The PDK used here is ASAP7 with modified .lib files: the timing, capacitance and power values were changed, while the .lef, .gds and wire RC files are unchanged. All results below are for the modified .lib, and differ from what the original PDK gives.

[config.mk]
export PLATFORM = asap7
export DESIGN_NAME = gobang_move_ctrl
export DESIGN_NICKNAME = d
export VERILOG_FILES = /design/src/rtl/gobang_move_ctrl.sv
export SDC_FILE = /design/constraint.sdc
export NUM_CORES = 1
export LEC_CHECK = 0
export ABC_AREA = 1
export BC_NLDM_LIB_FILES = /design/modified/asap7sc7p5t_AO_RVT_FF_nldm_211120.lib /design/modified/asap7sc7p5t_INVBUF_RVT_FF_nldm_220122.lib /design/modified/asap7sc7p5t_OA_RVT_FF_nldm_211120.lib /design/modified/asap7sc7p5t_SIMPLE_RVT_FF_nldm_211120.lib /design/modified/asap7sc7p5t_SEQ_RVT_FF_nldm_220123.lib
export CAP_MARGIN = 20
export CORE_AREA = 3 3 39.4 43.2
export CORNER = BC
export DETAILED_ROUTE_END_ITERATION = 6
export DIE_AREA = 0 0 42.4 46.2
export DONT_BUFFER_PORTS = 1
export MAX_ROUTING_LAYER = M5
export SLEW_MARGIN = 20
export SYNTH_ARGS = -nofsm -noshare
export SYNTH_HDL_FRONTEND = slang
export SYNTH_SLANG_ARGS = --single-unit
[constraint.sdc]
# times in ps, capacitances in fF
create_clock -name clk -period 645 [get_ports clk]
set_input_delay 129 -clock clk [delete_from_list [all_inputs] [get_ports clk]]
set_output_delay 129 -clock clk [all_outputs]
set_load 1 [all_outputs]
[src/rtl/gobang_move_ctrl.sv]
// Move controller for the 15x15 gobang board.
// Owns both stone maps, checks each offered move for legality, writes legal
// stones, hands the last move to the win checkers for one cycle, and turns
// their combined verdict into win / draw / next turn.
module gobang_move_ctrl #(
  parameter int unsigned BOARD_N      = 15,
  parameter int unsigned CELLS        = BOARD_N * BOARD_N,
  parameter bit          FIRST_PLAYER = 1'b0
) (
  input  logic             clk,
  input  logic             rst,
  input  logic             restart,
  input  logic             move_valid,
  input  logic [3:0]       move_row,
  input  logic [3:0]       move_col,
  output logic             move_ready,
  output logic             move_reject,
  output logic [3:0]       chk_row,
  output logic [3:0]       chk_col,
  output logic [CELLS-1:0] chk_map,
  output logic             chk_req,
  input  logic             win_in,
  output logic [CELLS-1:0] black_map,
  output logic [CELLS-1:0] white_map,
  output logic             turn,
  output logic [7:0]       move_count,
  output logic             game_over,
  output logic [1:0]       winner
);

  // Wide enough for row = col = 15 (out-of-range requests) without truncation.
  localparam int unsigned IDX_W    = $clog2(15 * (BOARD_N + 1) + 1);
  localparam logic [3:0]  MAX_RC   = 4'(BOARD_N - 1);
  localparam logic [7:0]  FULL_CNT = 8'(CELLS);

  typedef enum logic [1:0] {
    S_IDLE     = 2'd0,
    S_CHECK    = 2'd1,
    S_GAMEOVER = 2'd2
  } state_t;

  state_t           r_state;
  logic [CELLS-1:0] r_black_map;
  logic [CELLS-1:0] r_white_map;
  logic [3:0]       r_chk_row;
  logic [3:0]       r_chk_col;
  logic             r_chk_req;
  logic             r_move_ready;
  logic             r_move_reject;
  logic             r_turn;
  logic [7:0]       r_move_count;
  logic             r_game_over;
  logic [1:0]       r_winner;

  logic [IDX_W-1:0] w_idx;
  logic [CELLS-1:0] w_onehot;
  logic             w_in_range;
  logic             w_occupied;
  logic             w_legal;

  // Cell index and legality of the request currently on the move port.
  // An out-of-range index shifts the one-hot to zero, so the occupancy test
  // never reads past the map; the range test rejects such moves anyway.
  always_comb begin
    w_idx      = IDX_W'(move_row) * IDX_W'(BOARD_N) + IDX_W'(move_col);
    w_onehot   = {{(CELLS-1){1'b0}}, 1'b1} << w_idx;
    w_in_range = (move_row <= MAX_RC) && (move_col <= MAX_RC);
    w_occupied = |((r_black_map | r_white_map) & w_onehot);
    w_legal    = w_in_range && !w_occupied;
  end

  // Game FSM: move intake in IDLE, one-cycle verdict in CHECK, frozen in GAMEOVER.
  always_ff @(posedge clk) begin
    if (rst || restart) begin
      r_state       <= S_IDLE;
      r_black_map   <= '0;
      r_white_map   <= '0;
      r_chk_row     <= '0;
      r_chk_col     <= '0;
      r_chk_req     <= 1'b0;
      r_move_ready  <= 1'b1;
      r_move_reject <= 1'b0;
      r_turn        <= FIRST_PLAYER;
      r_move_count  <= '0;
      r_game_over   <= 1'b0;
      r_winner      <= 2'b00;
    end else begin
      r_move_reject <= 1'b0;
      case (r_state)
        S_IDLE: begin
          if (move_valid) begin
            if (w_legal) begin
              if (r_turn) r_white_map <= r_white_map | w_onehot;
              else        r_black_map <= r_black_map | w_onehot;
              r_chk_row    <= move_row;
              r_chk_col    <= move_col;
              r_move_count <= r_move_count + 8'd1;
              r_chk_req    <= 1'b1;
              r_move_ready <= 1'b0;
              r_state      <= S_CHECK;
            end else begin
              r_move_reject <= 1'b1;
            end
          end
        end
        S_CHECK: begin
          r_chk_req <= 1'b0;
          if (win_in) begin
            r_winner    <= r_turn ? 2'b10 : 2'b01;
            r_game_over <= 1'b1;
            r_state     <= S_GAMEOVER;
          end else if (r_move_count == FULL_CNT) begin
            r_winner    <= 2'b11;
            r_game_over <= 1'b1;
            r_state     <= S_GAMEOVER;
          end else begin
            r_turn       <= ~r_turn;
            r_move_ready <= 1'b1;
            r_state      <= S_IDLE;
          end
        end
        S_GAMEOVER: begin
        end
        default: begin
          r_state <= S_IDLE;
        end
      endcase
    end
  end

  // During CHECK the turn has not toggled yet, so this selects the mover's map.
  always_comb begin
    chk_map = r_turn ? r_white_map : r_black_map;
  end

  assign move_ready  = r_move_ready;
  assign move_reject = r_move_reject;
  assign chk_row     = r_chk_row;
  assign chk_col     = r_chk_col;
  assign chk_req     = r_chk_req;
  assign black_map   = r_black_map;
  assign white_map   = r_white_map;
  assign turn        = r_turn;
  assign move_count  = r_move_count;
  assign game_over   = r_game_over;
  assign winner      = r_winner;

endmodule
[asap7_excerpts/config.mk]
# From asap7/config.mk (excerpt)
# A value set with ?= is a default, which the design's own settings replace.
export DONT_USE_CELLS          = *x1p*_ASAP7* *xp*_ASAP7*
export DONT_USE_CELLS          += SDF* ICG*
export IO_PLACER_H             ?= M4
export IO_PLACER_V             ?= M5
export PLACE_DENSITY ?= 0.60
export MIN_ROUTING_LAYER       ?= M2
export MIN_CLK_ROUTING_LAYER   ?= M4
export MAX_ROUTING_LAYER       ?= M7
[asap7_excerpts/tech.lef]
# From asap7/lef/asap7_tech_1x_201209.lef (excerpt)
LAYER M1
  TYPE ROUTING ;
  DIRECTION VERTICAL ;
  PITCH 0.036 ;
  WIDTH 0.018 ;
END M1
LAYER M2
  TYPE ROUTING ;
  DIRECTION HORIZONTAL ;
  WIDTH 0.018 ;
  PITCH 0.045 0.036 ;
END M2
LAYER M3
  TYPE ROUTING ;
  DIRECTION VERTICAL ;
  PITCH 0.036 ;
  WIDTH 0.018 ;
END M3
LAYER M4
  TYPE ROUTING ;
  DIRECTION HORIZONTAL ;
  PITCH 0.048 ;
  WIDTH 0.024 ;
END M4
LAYER M5
  TYPE ROUTING ;
  DIRECTION VERTICAL ;
  PITCH 0.048 ;
  WIDTH 0.024 ;
END M5
LAYER M6
  TYPE ROUTING ;
  DIRECTION HORIZONTAL ;
  PITCH 0.064 ;
  WIDTH 0.032 ;
END M6
LAYER M7
  TYPE ROUTING ;
  DIRECTION VERTICAL ;
  PITCH 0.064 ;
  WIDTH 0.032 ;
  TYPE ROUTING ;
  DIRECTION VERTICAL ;
END M7
# From asap7/lef/asap7sc7p5t_28_R_1x_220121a.lef (excerpt)
SITE asap7sc7p5t
  CLASS CORE ;
  SIZE 0.054 BY 0.270 ;
END asap7sc7p5t
[asap7_excerpts/setRC.tcl]
# From asap7/setRC.tcl (excerpt)
# Resistance in kohm and capacitance in fF, per um of wire. Final timing uses extracted values instead.
set_layer_rc -layer M2 -resistance 4.62311E-02 -capacitance 1.84542E-01
set_layer_rc -layer M3 -resistance 3.63251E-02 -capacitance 1.53955E-01
set_layer_rc -layer M4 -resistance 2.03083E-02 -capacitance 1.89434E-01
set_layer_rc -layer M5 -resistance 1.93005E-02 -capacitance 1.71593E-01
set_layer_rc -layer M6 -resistance 1.18619E-02 -capacitance 1.76146E-01
set_layer_rc -layer M7 -resistance 1.25311E-02 -capacitance 1.47030E-01
set_wire_rc -signal -resistance 3.23151E-02 -capacitance 1.73323E-01
set_wire_rc -clock -resistance 5.13971E-02 -capacitance 1.44549E-01
[asap7_excerpts/modified/cells.lib]
/* modified .lib: these are not the original PDK's values */
/* Excerpt of the modified library that the flow read. It holds, for a selection of cell families,
   the type with the most instances after synthesis of run 1. It also covers part of the worst setup
   path after layout of run 1. Delay tables are given for some arcs of that path, cut to the rows
   and columns near its slews and loads. Where several tables fit an arc's edges, the slowest sets
   its delay; tables that set no delay on this path are left out. The other tables are samples, cut
   to their first index points. All files have the units and conditions of the first. Everything
   else is left out. */
/* /design/modified/asap7sc7p5t_AO_RVT_FF_nldm_211120.lib (modified) */
library (asap7sc7p5t_AO_RVT_FF_nldm_211120) {
  delay_model : table_lookup;
  capacitive_load_unit (1,ff);
  leakage_power_unit : "1pW";
  time_unit : "1ps";
  voltage_unit : "1V";
  nom_voltage : 0.77;
  lu_table_template (delay_template_7x7_x1) {
    variable_1 : input_net_transition;
    variable_2 : total_output_net_capacitance;
  }
  power_lut_template (power_template_7x7_x1) {
    variable_1 : input_transition_time;
    variable_2 : total_output_net_capacitance;
  }
  cell (AOI21x1_ASAP7_75t_R) {
    area : 0.11664;
    leakage_power () {
      value : 112.302;
    }
    pin (Y) {
      direction : output;
      function : "(!A1 * !B) + (!A2 * !B)";
      max_capacitance : 23.04;
      timing () {
        related_pin : "A2";
        timing_sense : negative_unate;
        timing_type : combinational;
        cell_fall (delay_template_7x7_x1) {
          index_1 ("40, 80, 160");
          index_2 ("0.72, 1.44");
          values ( \
            "11.3312, 13.8778", \
            "13.7641, 17.047", \
            "16.4034, 20.7218" \
          );
        }
      }
      internal_power () {
        related_pin : "B";
        when : "(!A1 * !A2)";
        rise_power (power_template_7x7_x1) {
          index_1 ("5, 10");
          index_2 ("0.36, 0.72");
          values ( \
            "0.25984, 0.263666", \
            "0.255467, 0.25759" \
          );
        }
      }
    }
    pin (A1) {
      direction : input;
      capacitance : 0.954638;
    }
    pin (A2) {
      direction : input;
      capacitance : 0.839123;
    }
    pin (B) {
      direction : input;
      capacitance : 0.956047;
    }
  }
}
/* /design/modified/asap7sc7p5t_INVBUF_RVT_FF_nldm_220122.lib (modified) */
library (asap7sc7p5t_INVBUF_RVT_FF_nldm_211120) {
  lu_table_template (delay_template_7x7_x1) {
    variable_1 : input_net_transition;
    variable_2 : total_output_net_capacitance;
  }
  cell (BUFx24_ASAP7_75t_R) {
    area : 0.4374;
    pin (Y) {
      direction : output;
      function : "A";
      max_capacitance : 1474.56;
      timing () {
        related_pin : "A";
        timing_sense : positive_unate;
        timing_type : combinational;
        cell_fall (delay_template_7x7_x1) {
          index_1 ("20, 40, 80");
          index_2 ("23.04, 46.08, 92.16");
          values ( \
            "28.6403, 33.1967, 41.3104", \
            "35.3912, 39.9768, 48.0806", \
            "45.0818, 49.8419, 58.1743" \
          );
        }
      }
    }
    pin (A) {
      direction : input;
      capacitance : 2.71164;
    }
  }
  cell (BUFx2_ASAP7_75t_R) {
    area : 0.0729;
    leakage_power () {
      value : 158.301;
    }
    pin (Y) {
      direction : output;
      function : "A";
      max_capacitance : 92.16;
    }
    pin (A) {
      direction : input;
      capacitance : 0.600124;
    }
  }
  cell (INVx1_ASAP7_75t_R) {
    area : 0.04374;
    leakage_power () {
      value : 62.9493;
    }
    pin (Y) {
      direction : output;
      function : "!A";
      max_capacitance : 46.08;
      timing () {
        related_pin : "A";
        timing_sense : negative_unate;
        timing_type : combinational;
        cell_rise (delay_template_7x7_x1) {
          index_1 ("20, 40, 80");
          index_2 ("1.44, 2.88, 5.76");
          values ( \
            "11.9012, 16.5565, 24.3882", \
            "15.8478, 22.0839, 31.5269", \
            "21.4139, 29.7268, 42.4394" \
          );
        }
      }
    }
    pin (A) {
      direction : input;
      capacitance : 0.64953;
    }
  }
}
/* /design/modified/asap7sc7p5t_OA_RVT_FF_nldm_211120.lib (modified) */
library (asap7sc7p5t_OA_RVT_FF_nldm_211120) {
  lu_table_template (delay_template_7x7_x1) {
    variable_1 : input_net_transition;
    variable_2 : total_output_net_capacitance;
  }
  cell (OA21x2_ASAP7_75t_R) {
    area : 0.10206;
    leakage_power () {
      value : 159.831;
    }
    pin (Y) {
      direction : output;
      function : "(A1 * B) + (A2 * B)";
      max_capacitance : 92.16;
      timing () {
        related_pin : "A1";
        timing_sense : positive_unate;
        timing_type : combinational;
        cell_rise (delay_template_7x7_x1) {
          index_1 ("5, 10, 20");
          index_2 ("1.44, 2.88");
          values ( \
            "22.7233, 26.4", \
            "24.8466, 28.5241", \
            "28.9175, 32.5571" \
          );
        }
      }
    }
    pin (A1) {
      direction : input;
      capacitance : 0.60599;
    }
    pin (A2) {
      direction : input;
      capacitance : 0.63552;
    }
    pin (B) {
      direction : input;
      capacitance : 0.623595;
    }
  }
}
/* /design/modified/asap7sc7p5t_SIMPLE_RVT_FF_nldm_211120.lib (modified) */
library (asap7sc7p5t_SIMPLE_RVT_FF_nldm_250407) {
  lu_table_template (delay_template_7x7) {
    variable_1 : input_net_transition;
    variable_2 : total_output_net_capacitance;
  }
  power_lut_template (power_template_7x7) {
    variable_1 : input_transition_time;
    variable_2 : total_output_net_capacitance;
  }
  cell (AND3x1_ASAP7_75t_R) {
    area : 0.08748;
    cell_leakage_power : 78.0236;
    leakage_power () {
      value : 78.0236;
    }
    pin (Y) {
      direction : output;
      function : "(A * B * C)";
      max_capacitance : 46.08;
      timing () {
        related_pin : "B";
        timing_sense : positive_unate;
        timing_type : combinational;
        cell_fall (delay_template_7x7) {
          index_1 ("40, 80, 160");
          index_2 ("2.88, 5.76");
          values ( \
            "18.6045, 23.7952", \
            "22.5716, 27.7664", \
            "28.0337, 33.2857" \
          );
        }
      }
    }
    pin (A) {
      direction : input;
      capacitance : 0.705588;
    }
    pin (B) {
      direction : input;
      capacitance : 0.661443;
    }
    pin (C) {
      direction : input;
      capacitance : 0.69705;
    }
  }
  cell (FAx1_ASAP7_75t_R) {
    area : 0.20412;
    cell_leakage_power : 207.965;
    leakage_power () {
      value : 207.965;
    }
    pin (CON) {
      direction : output;
      function : "(!A * !B) + (!A * !CI) + (!B * !CI)";
      max_capacitance : 46.08;
      timing () {
        related_pin : "CI";
        timing_sense : negative_unate;
        timing_type : combinational;
        when : "(A * !B)";
        cell_fall (delay_template_7x7) {
          index_1 ("10, 20");
          index_2 ("2.88, 5.76");
          values ( \
            "24.9168, 38.5831", \
            "28.4197, 42.1317" \
          );
        }
      }
    }
    pin (SN) {
      direction : output;
      function : "(A * B * !CI) + (A * !B * CI) + (!A * B * CI) + (!A * !B * !CI)";
      max_capacitance : 46.08;
    }
    pin (A) {
      direction : input;
      capacitance : 2.06371;
    }
    pin (B) {
      direction : input;
      capacitance : 2.2644;
    }
    pin (CI) {
      direction : input;
      capacitance : 1.6678;
    }
  }
  cell (NAND2x1_ASAP7_75t_R) {
    area : 0.08748;
    cell_leakage_power : 111.725;
    leakage_power () {
      value : 111.725;
    }
    pin (Y) {
      direction : output;
      function : "(!A) + (!B)";
      max_capacitance : 46.08;
      timing () {
        related_pin : "B";
        timing_sense : negative_unate;
        timing_type : combinational;
        cell_fall (delay_template_7x7) {
          index_1 ("5, 10, 20, 40");
          index_2 ("0.72, 1.44, 2.88, 5.76");
          values ( \
            "5.02882, 6.54354, 9.47112, 15.247", \
            "6.15245, 7.96638, 10.9557, 16.7458", \
            "7.45121, 9.85908, 13.6856, 19.7755", \
            "8.92371, 12.1551, 17.2166, 25.1149" \
          );
        }
      }
    }
    pin (A) {
      direction : input;
      capacitance : 1.14372;
    }
    pin (B) {
      direction : input;
      capacitance : 1.14538;
    }
  }
  cell (NOR2x1_ASAP7_75t_R) {
    area : 0.08748;
    cell_leakage_power : 101.838;
    leakage_power () {
      value : 101.838;
    }
    pin (Y) {
      direction : output;
      function : "(!A * !B)";
      max_capacitance : 46.08;
      internal_power () {
        related_pin : "B";
        rise_power (power_template_7x7) {
          index_1 ("5, 10, 20");
          index_2 ("0.72, 1.44");
          values ( \
            "0.565294, 0.578358", \
            "0.550769, 0.561603", \
            "0.548202, 0.553699" \
          );
        }
      }
    }
    pin (A) {
      direction : input;
      capacitance : 1.12212;
    }
    pin (B) {
      direction : input;
      capacitance : 1.13732;
    }
  }
  cell (NOR2x2_ASAP7_75t_R) {
    area : 0.1458;
    pin (Y) {
      direction : output;
      function : "(!A * !B)";
      max_capacitance : 92.16;
      timing () {
        related_pin : "B";
        timing_sense : negative_unate;
        timing_type : combinational;
        cell_rise (delay_template_7x7) {
          index_1 ("5, 10, 20, 40");
          index_2 ("1.44, 2.88, 5.76");
          values ( \
            "4.93303, 6.5363, 9.62078", \
            "6.05908, 7.7594, 10.8573", \
            "7.49859, 9.75086, 13.3974", \
            "9.43026, 12.3499, 17.1234" \
          );
        }
      }
    }
    pin (A) {
      direction : input;
      capacitance : 2.17156;
    }
    pin (B) {
      direction : input;
      capacitance : 2.29338;
    }
  }
  cell (OR3x1_ASAP7_75t_R) {
    area : 0.08748;
    cell_leakage_power : 81.5435;
    leakage_power () {
      value : 81.5435;
    }
    pin (Y) {
      direction : output;
      function : "(A) + (B) + (C)";
      max_capacitance : 46.08;
    }
    pin (A) {
      direction : input;
      capacitance : 0.581789;
    }
    pin (B) {
      direction : input;
      capacitance : 0.545736;
    }
    pin (C) {
      direction : input;
      capacitance : 0.575179;
    }
  }
  cell (OR4x1_ASAP7_75t_R) {
    area : 0.10206;
    pin (Y) {
      direction : output;
      function : "(A) + (B) + (C) + (D)";
      max_capacitance : 46.08;
      timing () {
        related_pin : "D";
        timing_sense : positive_unate;
        timing_type : combinational;
        cell_fall (delay_template_7x7) {
          index_1 ("10, 20");
          index_2 ("0.72, 1.44");
          values ( \
            "19.4416, 21.5695", \
            "20.5562, 22.69" \
          );
        }
      }
    }
    pin (A) {
      direction : input;
      capacitance : 0.584668;
    }
    pin (B) {
      direction : input;
      capacitance : 0.546144;
    }
    pin (C) {
      direction : input;
      capacitance : 0.544977;
    }
    pin (D) {
      direction : input;
      capacitance : 0.561094;
    }
  }
  cell (XOR2x2_ASAP7_75t_R) {
    area : 0.16038;
    cell_leakage_power : 348.561;
    leakage_power () {
      value : 348.561;
    }
    pin (Y) {
      direction : output;
      function : "(A * !B) + (!A * B)";
      max_capacitance : 92.16;
      timing () {
        related_pin : "A";
        timing_sense : non_unate;
        timing_type : combinational;
        cell_rise (delay_template_7x7) {
          index_1 ("5, 10");
          index_2 ("1.44, 2.88, 5.76");
          values ( \
            "32.1551, 35.7538, 41.8799", \
            "34.1977, 37.8021, 43.927" \
          );
        }
      }
    }
    pin (A) {
      direction : input;
      capacitance : 0.766786;
    }
    pin (B) {
      direction : input;
      capacitance : 0.83294;
    }
  }
}
/* /design/modified/asap7sc7p5t_SEQ_RVT_FF_nldm_220123.lib (modified) */
library (asap7sc7p5t_SEQ_RVT_FF_nldm_220123) {
  lu_table_template (delay_template_7x7) {
    variable_1 : input_net_transition;
    variable_2 : total_output_net_capacitance;
  }
  power_lut_template (passive_power_template_7x1) {
    variable_1 : input_transition_time;
  }
  cell (DFFHQNx1_ASAP7_75t_R) {
    area : 0.2916;
    leakage_power () {
      value : 179.331;
    }
    pin (QN) {
      direction : output;
      function : "IQN";
      max_capacitance : 46.08;
      timing () {
        related_pin : "CLK";
        timing_sense : non_unate;
        timing_type : rising_edge;
        cell_rise (delay_template_7x7) {
          index_1 ("5, 10, 20");
          index_2 ("0.72, 1.44, 2.88");
          values ( \
            "28.6917, 31.5233, 36.153", \
            "30.0286, 32.8264, 37.4614", \
            "32.2079, 35.0412, 39.6701" \
          );
        }
      }
    }
    pin (CLK) {
      direction : input;
      capacitance : 0.381067;
      internal_power () {
        when : "(!D * !QN)";
        fall_power (passive_power_template_7x1) {
          index_1 ("5, 10");
          values ( \
            "0.905123, 0.897817" \
          );
        }
      }
    }
    pin (D) {
      direction : input;
      capacitance : 0.453585;
    }
    ff (IQN,IQNN) {
      clocked_on : "CLK";
      next_state : "!D";
    }
  }
}
# results with the modified .lib
## The excerpt's cells in the synthesized netlist of run 1

Instances and area:

| cell type | count | total area (µm²) |
|---|---|---|
| NOR2x1 | 923 | 80.744 |
| INVx1 | 520 | 22.745 |
| DFFHQNx1 | 475 | 138.510 |
| AOI21x1 | 468 | 54.588 |
| NAND2x1 | 333 | 29.131 |
| AND3x1 | 230 | 20.120 |
| BUFx2 | 200 | 14.580 |
| NOR2x2 | 31 | 4.520 |
| OR3x1 | 17 | 1.487 |
| XOR2x2 | 10 | 1.604 |
| OR4x1 | 9 | 0.919 |
| OA21x2 | 3 | 0.306 |
| FAx1 | 2 | 0.408 |
| other types (21) | 598 | 63.350 |
| all cells | 3819 | 433.011 |

## Cell delays on the worst setup path of the routed design of run 1

Extracted parasitics: loads include the wires, and delays are computed at the effective capacitance, not at the whole load.

- Kind: input-to-reg
- Arrival at the input port: 129.0 ps

Arcs:

| cell type | arc | edges | wire delay to the input (ps) | slew at the input (ps) | fanout | load capacitance (fF) | cell delay (ps) | output arrival (ps) |
|---|---|---|---|---|---|---|---|---|
| NAND2x1 | A->Y | fall->rise | 3.2 | 10.2 | 2 | 1.87 | 12.5 | 144.7 |
| AOI21x1 | A1->Y | rise->fall | 0.1 | 16.4 | 3 | 4.37 | 19.2 | 164.0 |
| NOR2x1 | B->Y | fall->rise | 0.2 | 28.7 | 1 | 1.25 | 10.0 | 174.3 |
| NOR2x1 | B->Y | rise->fall | 0.1 | 12.8 | 1 | 1.31 | 7.5 | 181.9 |
| NOR2x1 | B->Y | fall->rise | 0.2 | 8.4 | 4 | 3.72 | 12.0 | 194.0 |
| NAND2x1 | B->Y | rise->fall | 0.2 | 21.1 | 3 | 3.01 | 14.1 | 208.3 |
| INVx1 | A->Y | fall->rise | 0.3 | 20.3 | 1 | 1.71 | 12.8 | 221.3 |
| FAx1 | CI->CON | rise->fall | 0.1 | 15.9 | 3 | 3.05 | 27.7 | 249.2 |
| BUFx3 | A->Y | fall->fall | 0.2 | 45.3 | 3 | 3.85 | 27.9 | 277.2 |
| OR4x1 | D->Y | fall->fall | 0.5 | 12.8 | 1 | 0.93 | 20.3 | 298.1 |
| AOI21x1 | A2->Y | fall->rise | 0.1 | 8.5 | 5 | 6.14 | 25.0 | 323.1 |
| NOR2x2 | A->Y | rise->fall | 0.3 | 46.7 | 6 | 11.68 | 24.8 | 348.3 |
| BUFx24 | A->Y | fall->fall | 1.3 | 34.2 | 81 | 70.80 | 33.8 | 383.4 |
| AND3x1 | B->Y | fall->fall | 26.0 | 88.0 | 1 | 2.96 | 23.0 | 432.4 |
| NOR3x1 | A->Y | fall->rise | 0.7 | 14.5 | 1 | 5.22 | 16.0 | 449.1 |
| NAND2x1 | B->Y | rise->fall | 3.4 | 33.0 | 1 | 1.16 | 10.2 | 462.7 |
| NOR2x1 | B->Y | fall->rise | 0.0 | 13.3 | 1 | 1.77 | 8.9 | 471.6 |
| NAND2x1 | B->Y | rise->fall | 0.4 | 12.5 | 1 | 1.14 | 7.6 | 479.6 |
| NOR2x1 | A->Y | fall->rise | 0.0 | 9.4 | 1 | 1.89 | 8.8 | 488.5 |
| NAND2x1 | B->Y | rise->fall | 0.4 | 12.3 | 1 | 2.87 | 11.3 | 500.2 |
| NOR2x2 | B->Y | fall->rise | 0.6 | 16.9 | 3 | 2.45 | 8.5 | 509.3 |
| AND4x2 | A->Y | rise->rise | 0.1 | 10.9 | 5 | 7.66 | 27.1 | 536.5 |
| BUFx6f | A->Y | rise->rise | 1.7 | 26.0 | 49 | 52.96 | 25.0 | 563.1 |
| AOI21x1 | A2->Y | rise->fall | 40.3 | 135.2 | 1 | 1.22 | 18.4 | 621.8 |
| NOR2x1 | B->Y | fall->rise | 0.1 | 28.6 | 1 | 0.56 | 7.6 | 629.6 |

- Data arrival time: 629.6 ps
- Data required time: 719.7 ps
- Slack: 90.1 ps

# results with the modified .lib
==> flow_metrics.tcl, run 1 <==
set metrics [dict create \
    grt_usage_pct 12.8 \
    htree_levels 1 \
    yosys_warnings 1 \
    post-cts-setup-buffers 0 \
    postCtsHoldBufs 0 \
    min_period_ps 555 \
    clkSinkCount 475 \
    cts_resized 0 \
    clk_pin_slew_ps 15 \
    syn_avg_cell_area_um2 0.113 \
    cp_data_arrival_time_ps 630 \
    path_class "primary input to register" \
    wl_m3_um 7920 \
    ios 711 \
    fmax_ghz 1.80 \
    syn_nets 3834 \
    synthCells 3819 \
    wirelength_um 16900 \
    ys_seq_elements 475 \
    drive_gt1_share_pct 7.93 \
    grt_pass1_vias 27746 \
    crit_fanout 81 \
    cts.path.max_buffers 3 \
    top_layer_used "M5" \
    finalClockSkew_ps 16.0 \
    design.die.area_um2 1960 \
    yosysTopAreaCell "DFFHQNx1" \
    synth_area_leaders "DFFHQNx1 (32%), NOR2x1 (19%), AOI21x1 (13%)" \
    grt_pass1_wl_um 22300 \
    fillers 6999 \
    die_x_um 42.4 \
    grt_max_degree 82 \
    grt_overflow 0 \
    max_cap_viol_count 0 \
    numCtsBuffers 24 \
    drtPass1Iterations 4 \
    drc 0 \
    final_antenna_net_count 0 \
    min-delay-path-class "register to register" \
    cts_tree "built" \
    routed_via_density 7.84 \
    m2_length_um 6150 \
    core-area_um2 1450 \
    period_share_pct 86.0 \
    worst_ir_drop_vdd_mv 2.61 \
    synthesis.area_um2 433 \
    final_common_cell "NOR2x1" \
    drtIter0Drc 671 \
    hpwl_um 13900 \
    critical_path.endpoint_type "register" \
    rsz0062_at_grt "no" \
    dp_slack_ps 16.0 \
    antenna_cells 0 \
    ctsRootBufferMaster "BUFx8" \
    finalWorstSetupSlack_ps 90.1 \
    start_util_pct 29.8 \
    routedWlPerCell_um 4.11 \
    status "completed" \
    critical_path_required_ps 720 \
    worst_pin_slew_ps 175 \
    seq_area_frac_synth_pct 32.0 \
    port-buffer-count 0 \
    place.gp.congestion 0.642 \
    clock_latency_ps 95 \
    die_h_um 46.2 \
    nNetsFinal 3743 \
    final_cell_mix "NOR2x1 (921), INVx1 (519), DFFHQNx1 (474)" \
    slew_viol_final 0 \
    max_slew_margin_pct 45.4 \
    dr_total_vias 32289 \
    yosys.cell_types.count 34 \
    power_mw 2.66 \
    tns_ps 0 \
    hold_violations 0 \
    area_growth_pct 3.43 \
    startpoint_type "primary input" \
    power_leakage_nw 429 \
    row_count 148 \
    wl_m4_um 1910 \
    setup_viol 0 \
    synth_top_area_share_pct 32.0 \
    powerDensity_nw_per_um2 5930 \
]
-- per-layer routing --
| layer | track usage, % | vias up |
|---|---|---|
| M7 | - | - |
| M3 | 19.8 | 2049 |
| M1 | - | 11922 |
| M2 | 20.4 | 17820 |
| M6 | - | 0 |
| M5 | 3.11 | 0 |
| M4 | 4.42 | 498 |
-- worst max-delay path, cell delays in order --
cell and delay (ps):
NAND2x1 12, AOI21x1 19, NOR2x1 10, NOR2x1 8, NOR2x1 12, NAND2x1 14, INVx1 13, FAx1 28
BUFx3 28, OR4x1 20, AOI21x1 25, NOR2x2 25, BUFx24 34, AND3x1 23, NOR3x1 16, NAND2x1 10
NOR2x1 9, NAND2x1 8, NOR2x1 9, NAND2x1 11, NOR2x2 8, AND4x2 27, BUFx6f 25, AOI21x1 18
NOR2x1 8
-- flip-flops by register name, indices dropped and copies added, names as in the netlist --
| register | count |
|---|---|
| r_state | 2 |
| black_map | 225 |
| winner | 2 |
| chk_col | 4 |
| move_count | 8 |
| white_map | 225 |
| move_ready | 1 |
| game_over | 1 |
| chk_row | 4 |
| turn | 1 |
| chk_req | 1 |
| move_reject | 1 |
-- kinds of logic (layout without fill, tap and decap cells) --
kind of cell,Yosys count,after routing,synth area share (%)
adder cells (fa/ha/maj),3,3,0.125
flip-flops,475,475,32.0
XOR/XNOR,11,11,0.411
AO/OA/AOI/OAI,701,701,17.4
AND/OR/NAND/NOR,1847,1847,39.5
buffers and inverters,782,709,10.6
-- area by class of cell --
type	instances	area [um2]	share of cell area [%]
multi-input combinational	2562	249	55.5
clock buffer	38	9.36	2.09
inverter	524	23.0	5.14
clock inverter	6	1.18	0.264
sequential	475	139	30.9
tap	371	10.8	2.42
timing repair buffer	141	16.2	3.61
-- worst paths after layout --
kind / slack (ps) / end / startpoint / cells after the start
hold reg to reg: 38 / chk_row[2]$_SDFFE_PP0P_ / chk_row[2]$_SDFFE_PP0P_ / 2
setup reg to reg: 338 / black_map[206]$_SDFFE_PP0P_ / turn$_SDFFE_PP0P_ / 7
hold / removal: 38 / chk_row[2]$_SDFFE_PP0P_ / chk_row[2]$_SDFFE_PP0P_ / 2
setup / recovery: 90 / white_map[167]$_SDFFE_PP0P_ / move_row[1] / 25
-- stage by stage --
step / cells / hold slack (ps) / area (um2) / utilization, %
floorplan: 3819 / 35.5 / 433 / -
global placement: 4070 / 36.7 / 436 / 30.0
finish: 4117 / 37.6 / 448 / 30.8
CTS: 4116 / 37.5 / 448 / 30.8
global route: 4117 / 38.7 / 448 / 30.8
detailed placement: 4072 / 36.6 / 437 / 30.1
-- Yosys cell counts, drive strengths merged --
| cell type | number |
|---|---|
| OA21 | 3 |
| NOR2 | 954 |
| AND5 | 1 |
| AOI21 | 468 |
| OR2 | 13 |
| DFFHQN | 475 |
| AND4 | 192 |
| NAND3 | 5 |
| XNOR2 | 1 |
| INV | 524 |
| AND2 | 38 |
| AOI211 | 1 |
| XOR2 | 10 |
| NOR3 | 53 |
| AND3 | 231 |
| OA211 | 2 |
| OR3 | 17 |
| AOI22 | 1 |
| BUF | 258 |
| MAJ | 1 |
| OR4 | 9 |
| NAND2 | 333 |
| AO21 | 226 |
| FA | 2 |
| OR5 | 1 |
-- report_power, final --
| group | leakage, nW | switching, mW | total, mW | internal, mW |
|---|---|---|---|---|
| sequential | 93.3 | 0.00223 | 1.38 | 1.38 |
| clock | 17.6 | 0.361 | 0.868 | 0.507 |
| combinational | 318 | 0.299 | 0.408 | 0.109 |
| total | 429 | 0.662 | 2.66 | 1.99 |
Note: power is estimated with default switching activity, not from simulation.
==> run 2: changes to the inputs <==
--- a/config.mk
+++ b/config.mk
@@ -8,12 +8,14 @@
 export ABC_AREA = 1
 export BC_NLDM_LIB_FILES = /design/modified/asap7sc7p5t_AO_RVT_FF_nldm_211120.lib /design/modified/asap7sc7p5t_INVBUF_RVT_FF_nldm_220122.lib /design/modified/asap7sc7p5t_OA_RVT_FF_nldm_211120.lib /design/modified/asap7sc7p5t_SIMPLE_RVT_FF_nldm_211120.lib /design/modified/asap7sc7p5t_SEQ_RVT_FF_nldm_220123.lib
 export CAP_MARGIN = 20
-export CORE_AREA = 3 3 39.4 43.2
+export CORE_AREA = 3 3 29.9 32.8
 export CORNER = BC
 export DETAILED_ROUTE_END_ITERATION = 6
-export DIE_AREA = 0 0 42.4 46.2
+export DIE_AREA = 0 0 32.9 35.8
 export DONT_BUFFER_PORTS = 1
+export GPL_ROUTABILITY_DRIVEN = 0
 export MAX_ROUTING_LAYER = M5
+export PLACE_DENSITY = 0.72
 export SLEW_MARGIN = 20
 export SYNTH_ARGS = -nofsm -noshare
 export SYNTH_HDL_FRONTEND = slang
# results with the modified .lib
==> flow_metrics.tcl, run 2 (synthesis results as in run 1) <==
set metrics [dict create \
    status "completed" \
    fin_util_pct 55.5 \
    worst_ir_drop_vdd_mv 3.60 \
    critPathTopFamily "simple AND/OR/NAND/NOR gates" \
    whs_path_depth 1 \
    fillers 4538 \
    setup_viol 0 \
    powerDensity_nw_per_um2 5780 \
    post-cts-setup-buffers 0 \
    nNetsFinal 3697 \
    worst_pin_slew_ps 214 \
    area_growth_pct 1.15 \
    critical_path.endpoint_type "register" \
    r2r_slack_ps 291 \
    drtIter0Drc 730 \
    rsz0062_at_grt "no" \
    grt_max_degree 74 \
    cp_data_arrival_time_ps 623 \
    critical_path_required_ps 711 \
    cts.path.max_buffers 3 \
    finalClockSkew_ps 13.8 \
    max_cap_viol_count 0 \
    row_count 109 \
    clock_latency_ps 89 \
    cp_slowest_stage_delay_ps 35 \
    drtPass1Iterations 4 \
    die_x_um 32.9 \
    postCtsHoldBufs 0 \
    port-buffer-count 0 \
    htree_levels 1 \
    clk_pin_slew_ps 16 \
    grt_usage_pct 18.2 \
    core-area_um2 790 \
    max_slew_margin_pct 33.2 \
    rr_startpoint "turn$_SDFFE_PP0P_" \
    grt_pass1_vias 27620 \
    drc 0 \
    period_share_pct 86.4 \
    cts_tree "built" \
    grt_pass1_wl_um 19700 \
    wirelength_um 14600 \
    reg2reg_depth 7 \
    min-delay-path-class "register to register" \
    power_leakage_nw 416 \
    final_antenna_net_count 0 \
    crit_slowest_cell "AND4x2" \
    routedWlPerCell_um 3.67 \
    dr_total_vias 32491 \
    crit_fanout 73 \
    finalWorstSetupSlack_ps 87.5 \
    critPathBufInv 4 \
    numCtsBuffers 22 \
    fmax_ghz 1.79 \
    final_common_cell "NOR2x1" \
    dp_slack_ps 28.8 \
    worstReg2RegEnd "white_map[141]$_SDFFE_PP0P_" \
    grt_overflow 0 \
    hpwl_um 11800 \
    path_class "primary input to register" \
    hp-start "chk_req$_SDFFE_PP0P_" \
    die_h_um 35.8 \
    routed_via_density 8.19 \
    design.die.area_um2 1180 \
    drive_gt1_share_pct 6.66 \
    crit_top_cell "NOR2x1" \
    clkSinkCount 475 \
    min_period_ps 557 \
    hold_end "chk_req$_SDFFE_PP0P_" \
    ios 711 \
    placed_area_um2 430 \
    design_area_um2 438 \
    hold_violations 0 \
    ctsRootBufferMaster "BUFx8" \
    antenna_cells 0 \
    cts_resized 0 \
    final_cell_mix "NOR2x1 (921), INVx1 (519), DFFHQNx1 (474)" \
    start_util_pct 54.8 \
    slew_viol_final 0 \
    tns_ps 0 \
    startpoint_type "primary input" \
]
-- run 2: changes by cell type in the layout (fill, tap and decap cells not counted), moves of 2 or more --
cell,before,now
BUFx3,89,57
INVx4,1,3
BUFx16f,26,21
BUFx6f,48,38
INVx3,3,0
CKINVDCx5p33,2,0
-- run 2: layer usage --
layer / GRT usage, % / up-vias / routed length (um)
M5: 4.51 / 0 / 904
M6: - / 0 / 0
M4: 7.64 / 503 / 2160
M3: 27.5 / 2370 / 6640
M7: - / - / 0
M2: 28.8 / 17794 / 4880
M1: - / 11824 / -
-- run 2: worst max path at each step --
stage / cells past startpoint / slack, ps / to / start
floorplan: 23 / 45 / chk_row[3]$_SDFFE_PP0P_ / move_row[1]
global placement: 24 / 32 / chk_col[2]$_SDFFE_PP0P_ / move_row[1]
detailed placement: 24 / 29 / move_count[0]$_SDFFE_PP0P_ / move_row[1]
CTS: 24 / 118 / chk_row[0]$_SDFFE_PP0P_ / move_row[1]
global route: 26 / 84 / white_map[141]$_SDFFE_PP0P_ / move_row[1]
finish: 25 / 88 / white_map[141]$_SDFFE_PP0P_ / move_row[1]
-- run 2: cell type report --
class | instances | area, um2 | area share (%)
Tap cell | 273 | 7.96 | 1.82
Clock inverter | 2 | 0.175 | 0.0399
Timing Repair Buffer | 97 | 11.3 | 2.58
Sequential cell | 475 | 139 | 31.6
Inverter | 524 | 23.0 | 5.26
Multi-Input combinational cell | 2562 | 249 | 56.8
Clock buffer | 35 | 8.28 | 1.89
-- run 2: report_power, final --
part           total, mW  switching [mW]  leakage (nW)  internal [mW]
combinational      0.386           0.291           308         0.0954
sequential          1.38         0.00243          93.3           1.38
clock              0.766           0.327          14.9          0.438
total               2.53           0.620           416           1.91
-- run 2: stage by stage --
stage | std cells | total power, mW | hold WS [ps]
finish | 3968 | 2.53 | 37.3
global route | 3968 | 2.56 | 38.0
floorplan | 3819 | 1.79 | 35.5
global placement | 3930 | 1.81 | 37.0
CTS | 3968 | 2.53 | 37.4
detailed placement | 3931 | 1.81 | 36.7
==> run 3: changes to the inputs <==
--- a/config.mk
+++ b/config.mk
@@ -5,13 +5,12 @@
 export SDC_FILE = /design/constraint.sdc
 export NUM_CORES = 1
 export LEC_CHECK = 0
-export ABC_AREA = 1
 export BC_NLDM_LIB_FILES = /design/modified/asap7sc7p5t_AO_RVT_FF_nldm_211120.lib /design/modified/asap7sc7p5t_INVBUF_RVT_FF_nldm_220122.lib /design/modified/asap7sc7p5t_OA_RVT_FF_nldm_211120.lib /design/modified/asap7sc7p5t_SIMPLE_RVT_FF_nldm_211120.lib /design/modified/asap7sc7p5t_SEQ_RVT_FF_nldm_220123.lib
 export CAP_MARGIN = 20
-export CORE_AREA = 3 3 29.9 32.8
+export CORE_AREA = 3 3 28.9 31.7
 export CORNER = BC
 export DETAILED_ROUTE_END_ITERATION = 6
-export DIE_AREA = 0 0 32.9 35.8
+export DIE_AREA = 0 0 31.9 34.7
 export DONT_BUFFER_PORTS = 1
 export GPL_ROUTABILITY_DRIVEN = 0
 export MAX_ROUTING_LAYER = M5
# results with the modified .lib
==> flow_metrics.tcl, run 3 <==
set metrics [dict create \
    status "completed" \
    core-area_um2 733 \
    p_comb_share_pct 15.2 \
    hold_violations 0 \
    p_int_mw 2.00 \
    rsz0062_at_grt "no" \
    port-buffer-count 0 \
    ys_seq_elements 475 \
    nNetsFinal 2904 \
    p_sw_mw 0.619 \
    critical_path.endpoint_type "register" \
    hpwl_um 13200 \
    drtIter0Drc 1349 \
    synth-simple-area-share_pct 17.2 \
    dr_total_vias 33607 \
    ctsRootBufferMaster "BUFx8" \
    power_frac_clock_pct 32.2 \
    yosysTopAreaCell "DFFHQNx1" \
    yosys.cell_types.count 45 \
    multiInputGateArea_um2 192 \
    synth_area_leaders "DFFHQNx1 (34%), AO32x1 (10%), BUFx2 (7.8%)" \
    netlist_top_cells_count "INVx1 (489), DFFHQNx1 (475), BUFx2 (430), AO32x1 (350), NAND2x1 (344)" \
    setup_viol 0 \
    synthCells 3373 \
    drc 0 \
    grt_usage_pct 21.9 \
    routedWlPerCell_um 5.26 \
    synth_compound_area_share_pct 29.9 \
    seq_area_frac_synth_pct 34.5 \
    postCtsHoldBufs 0 \
    critical_path_required_ps 715 \
    clock_latency_ps 86 \
    cts_tree "built" \
    crit_top_cell "OA21x2" \
    dp_slack_ps -8.58 \
    synth_top_area_share_pct 34.5 \
    cts.path.max_buffers 3 \
    clkSinkCount 475 \
    post-cts-setup-buffers 0 \
    worst_ir_drop_vdd_mv 2.38 \
    max_slew_margin_pct 45.5 \
    die_x_um 31.9 \
    grt_overflow 0 \
    path_class "primary input to register" \
    grt_max_degree 161 \
    syn_nets 3388 \
    synth-xor-area-share_pct 0.403 \
    path_cells "NOR2x1 -> AND2x2 -> AO21x1 -> AO22x1 -> FAx1 -> BUFx3 -> OA21x2 -> OA211x2 -> OA21x2 -> AO221x1 -> OR4x1 -> NOR3x1 -> AND3x1 -> AND3x4 -> BUFx6f -> AO32x1" \
    ios 711 \
    dominantRegCellSynth "DFFHQNx1" \
    fmax_ghz 1.66 \
    seqPwrFrac_pct 52.6 \
    cp_slowest_stage_delay_ps 70 \
    final_common_cell "INVx1" \
    final_antenna_net_count 0 \
    final_cell_mix "INVx1 (489), DFFHQNx1 (474), AO32x1 (350)" \
    whs_ps 32.6 \
    drtPass1Iterations 5 \
    min-delay-path-class "register to register" \
    htree_levels 1 \
    row_count 105 \
    power_leakage_nw 343 \
    numCtsBuffers 22 \
    period_share_pct 93.3 \
    slew_viol_final 0 \
    max_cap_viol_count 0 \
    crit_slowest_cell "FAx1" \
    die_h_um 34.7 \
    min_period_ps 602 \
    start_util_pct 54.8 \
    seq_area_um2 139 \
    crit_fanout 29 \
    synthArstFlopShare_pct 0 \
    drive_gt1_share_pct 21.2 \
    design_area_um2 382 \
    synth_comb_area_leader "compound AO/OA/AOI/OAI gates" \
    clk_pin_slew_ps 16 \
    finalWorstSetupSlack_ps 43.4 \
    design.die.area_um2 1110 \
    fillers 3749 \
    cts_resized 0 \
    switching_share_pct 23.7 \
    syn_avg_cell_area_um2 0.119 \
    yosys_warnings 1 \
    cp_data_arrival_time_ps 672 \
    placed_area_um2 371 \
    area_growth_pct -4.98 \
    routed_via_density 10.6 \
    startpoint_type "primary input" \
    finalClockSkew_ps 11.0 \
    wirelength_um 16700 \
    grt_pass1_wl_um 21700 \
    synthAdderAreaFrac_pct 0.134 \
    synth.most_common_cell "INVx1" \
    grt_pass1_vias 27084 \
    synthesis.area_um2 402 \
    worst_pin_slew_ps 174 \
    powerDensity_nw_per_um2 6850 \
    antenna_cells 0 \
]
## run 3: changes by cell type in the layout (fill, tap and decap cells not counted), moves of 127 or more
cell,before,now
NOR2x1,921,15
AOI21x1,468,15
AO32x1,0,350
OA21x2,3,284
AND3x1,230,54
AND4x1,190,48
OAI22x1,0,127
## run 3: worst paths after layout
check / from / endpoint / slack (ps) / depth (start not counted)
hold / removal: game_over$_SDFFE_PP0P_ / game_over$_SDFFE_PP0P_ / 33 / 1
setup / recovery: move_row[0] / black_map[197]$_SDFFE_PP0P_ / 43 / 16
hold reg to reg: game_over$_SDFFE_PP0P_ / game_over$_SDFFE_PP0P_ / 33 / 1
setup reg to reg: black_map[135]$_SDFFE_PP0P_ / black_map[197]$_SDFFE_PP0P_ / 283 / 11
## run 3: power groups by stage
stage	Sequential, mW	Combinational (mW)	Clock (mW)
2_1_floorplan	1.43	0.321	0
3_3_place_gp	1.43	0.374	0
3_5_place_dp	1.43	0.376	0
4_1_cts	1.38	0.377	0.832
5_1_grt	1.38	0.393	0.861
6_report	1.38	0.397	0.841
## run 3: layout make-up
type	instances	area share, %
multi-input cells	1794	50.3
clock inverters	8	0.343
well taps	263	2.01
clock buffers	32	2.31
inverters	489	5.60
repair buffers	107	3.20
flip-flops and latches	475	36.3
## run 3: stage by stage
| step | instances | total power [mW] | utilization [%] | TNS [ps] |
|---|---|---|---|---|
| 2_1_floorplan | 3373 | 1.75 | - | 0 |
| 3_3_place_gp | 3125 | 1.80 | 50.6 | -9.93 |
| 3_5_place_dp | 3126 | 1.80 | 50.6 | -719 |
| 4_1_cts | 3166 | 2.59 | 52.0 | 0 |
| 5_1_grt | 3168 | 2.63 | 52.1 | 0 |
| 6_report | 3168 | 2.61 | 52.1 | 0 |
## run 3: cells by family (layout without fill, tap and decap cells)
kind of cell / Yosys count / in the layout
buf+inv: 1104 / 636
xor+xnor: 10 / 10
compound gates: 1035 / 1035
fa+ha+maj: 3 / 3
flops: 475 / 475
simple gates: 746 / 746
## run 3: layer usage
| metal | GRT usage [%] | up-vias | share of wire (%) | wire length, um |
|---|---|---|---|---|
| M1 | - | 10541 | - | - |
| M5 | 6.91 | 0 | 8.0 | 1340 |
| M7 | - | - | 0 | 0 |
| M3 | 31.7 | 4757 | 43 | 7150 |
| M4 | 11.9 | 890 | 22 | 3710 |
| M2 | 32.4 | 17419 | 27 | 4470 |
| M6 | - | 0 | 0 | 0 |
## run 3: worst max-delay path: cells and delay by family
kind            cells  cell delay, ps
fa+ha+maj           1              70
buf+inv             2              64
compound gates      7             229
simple gates        6             134
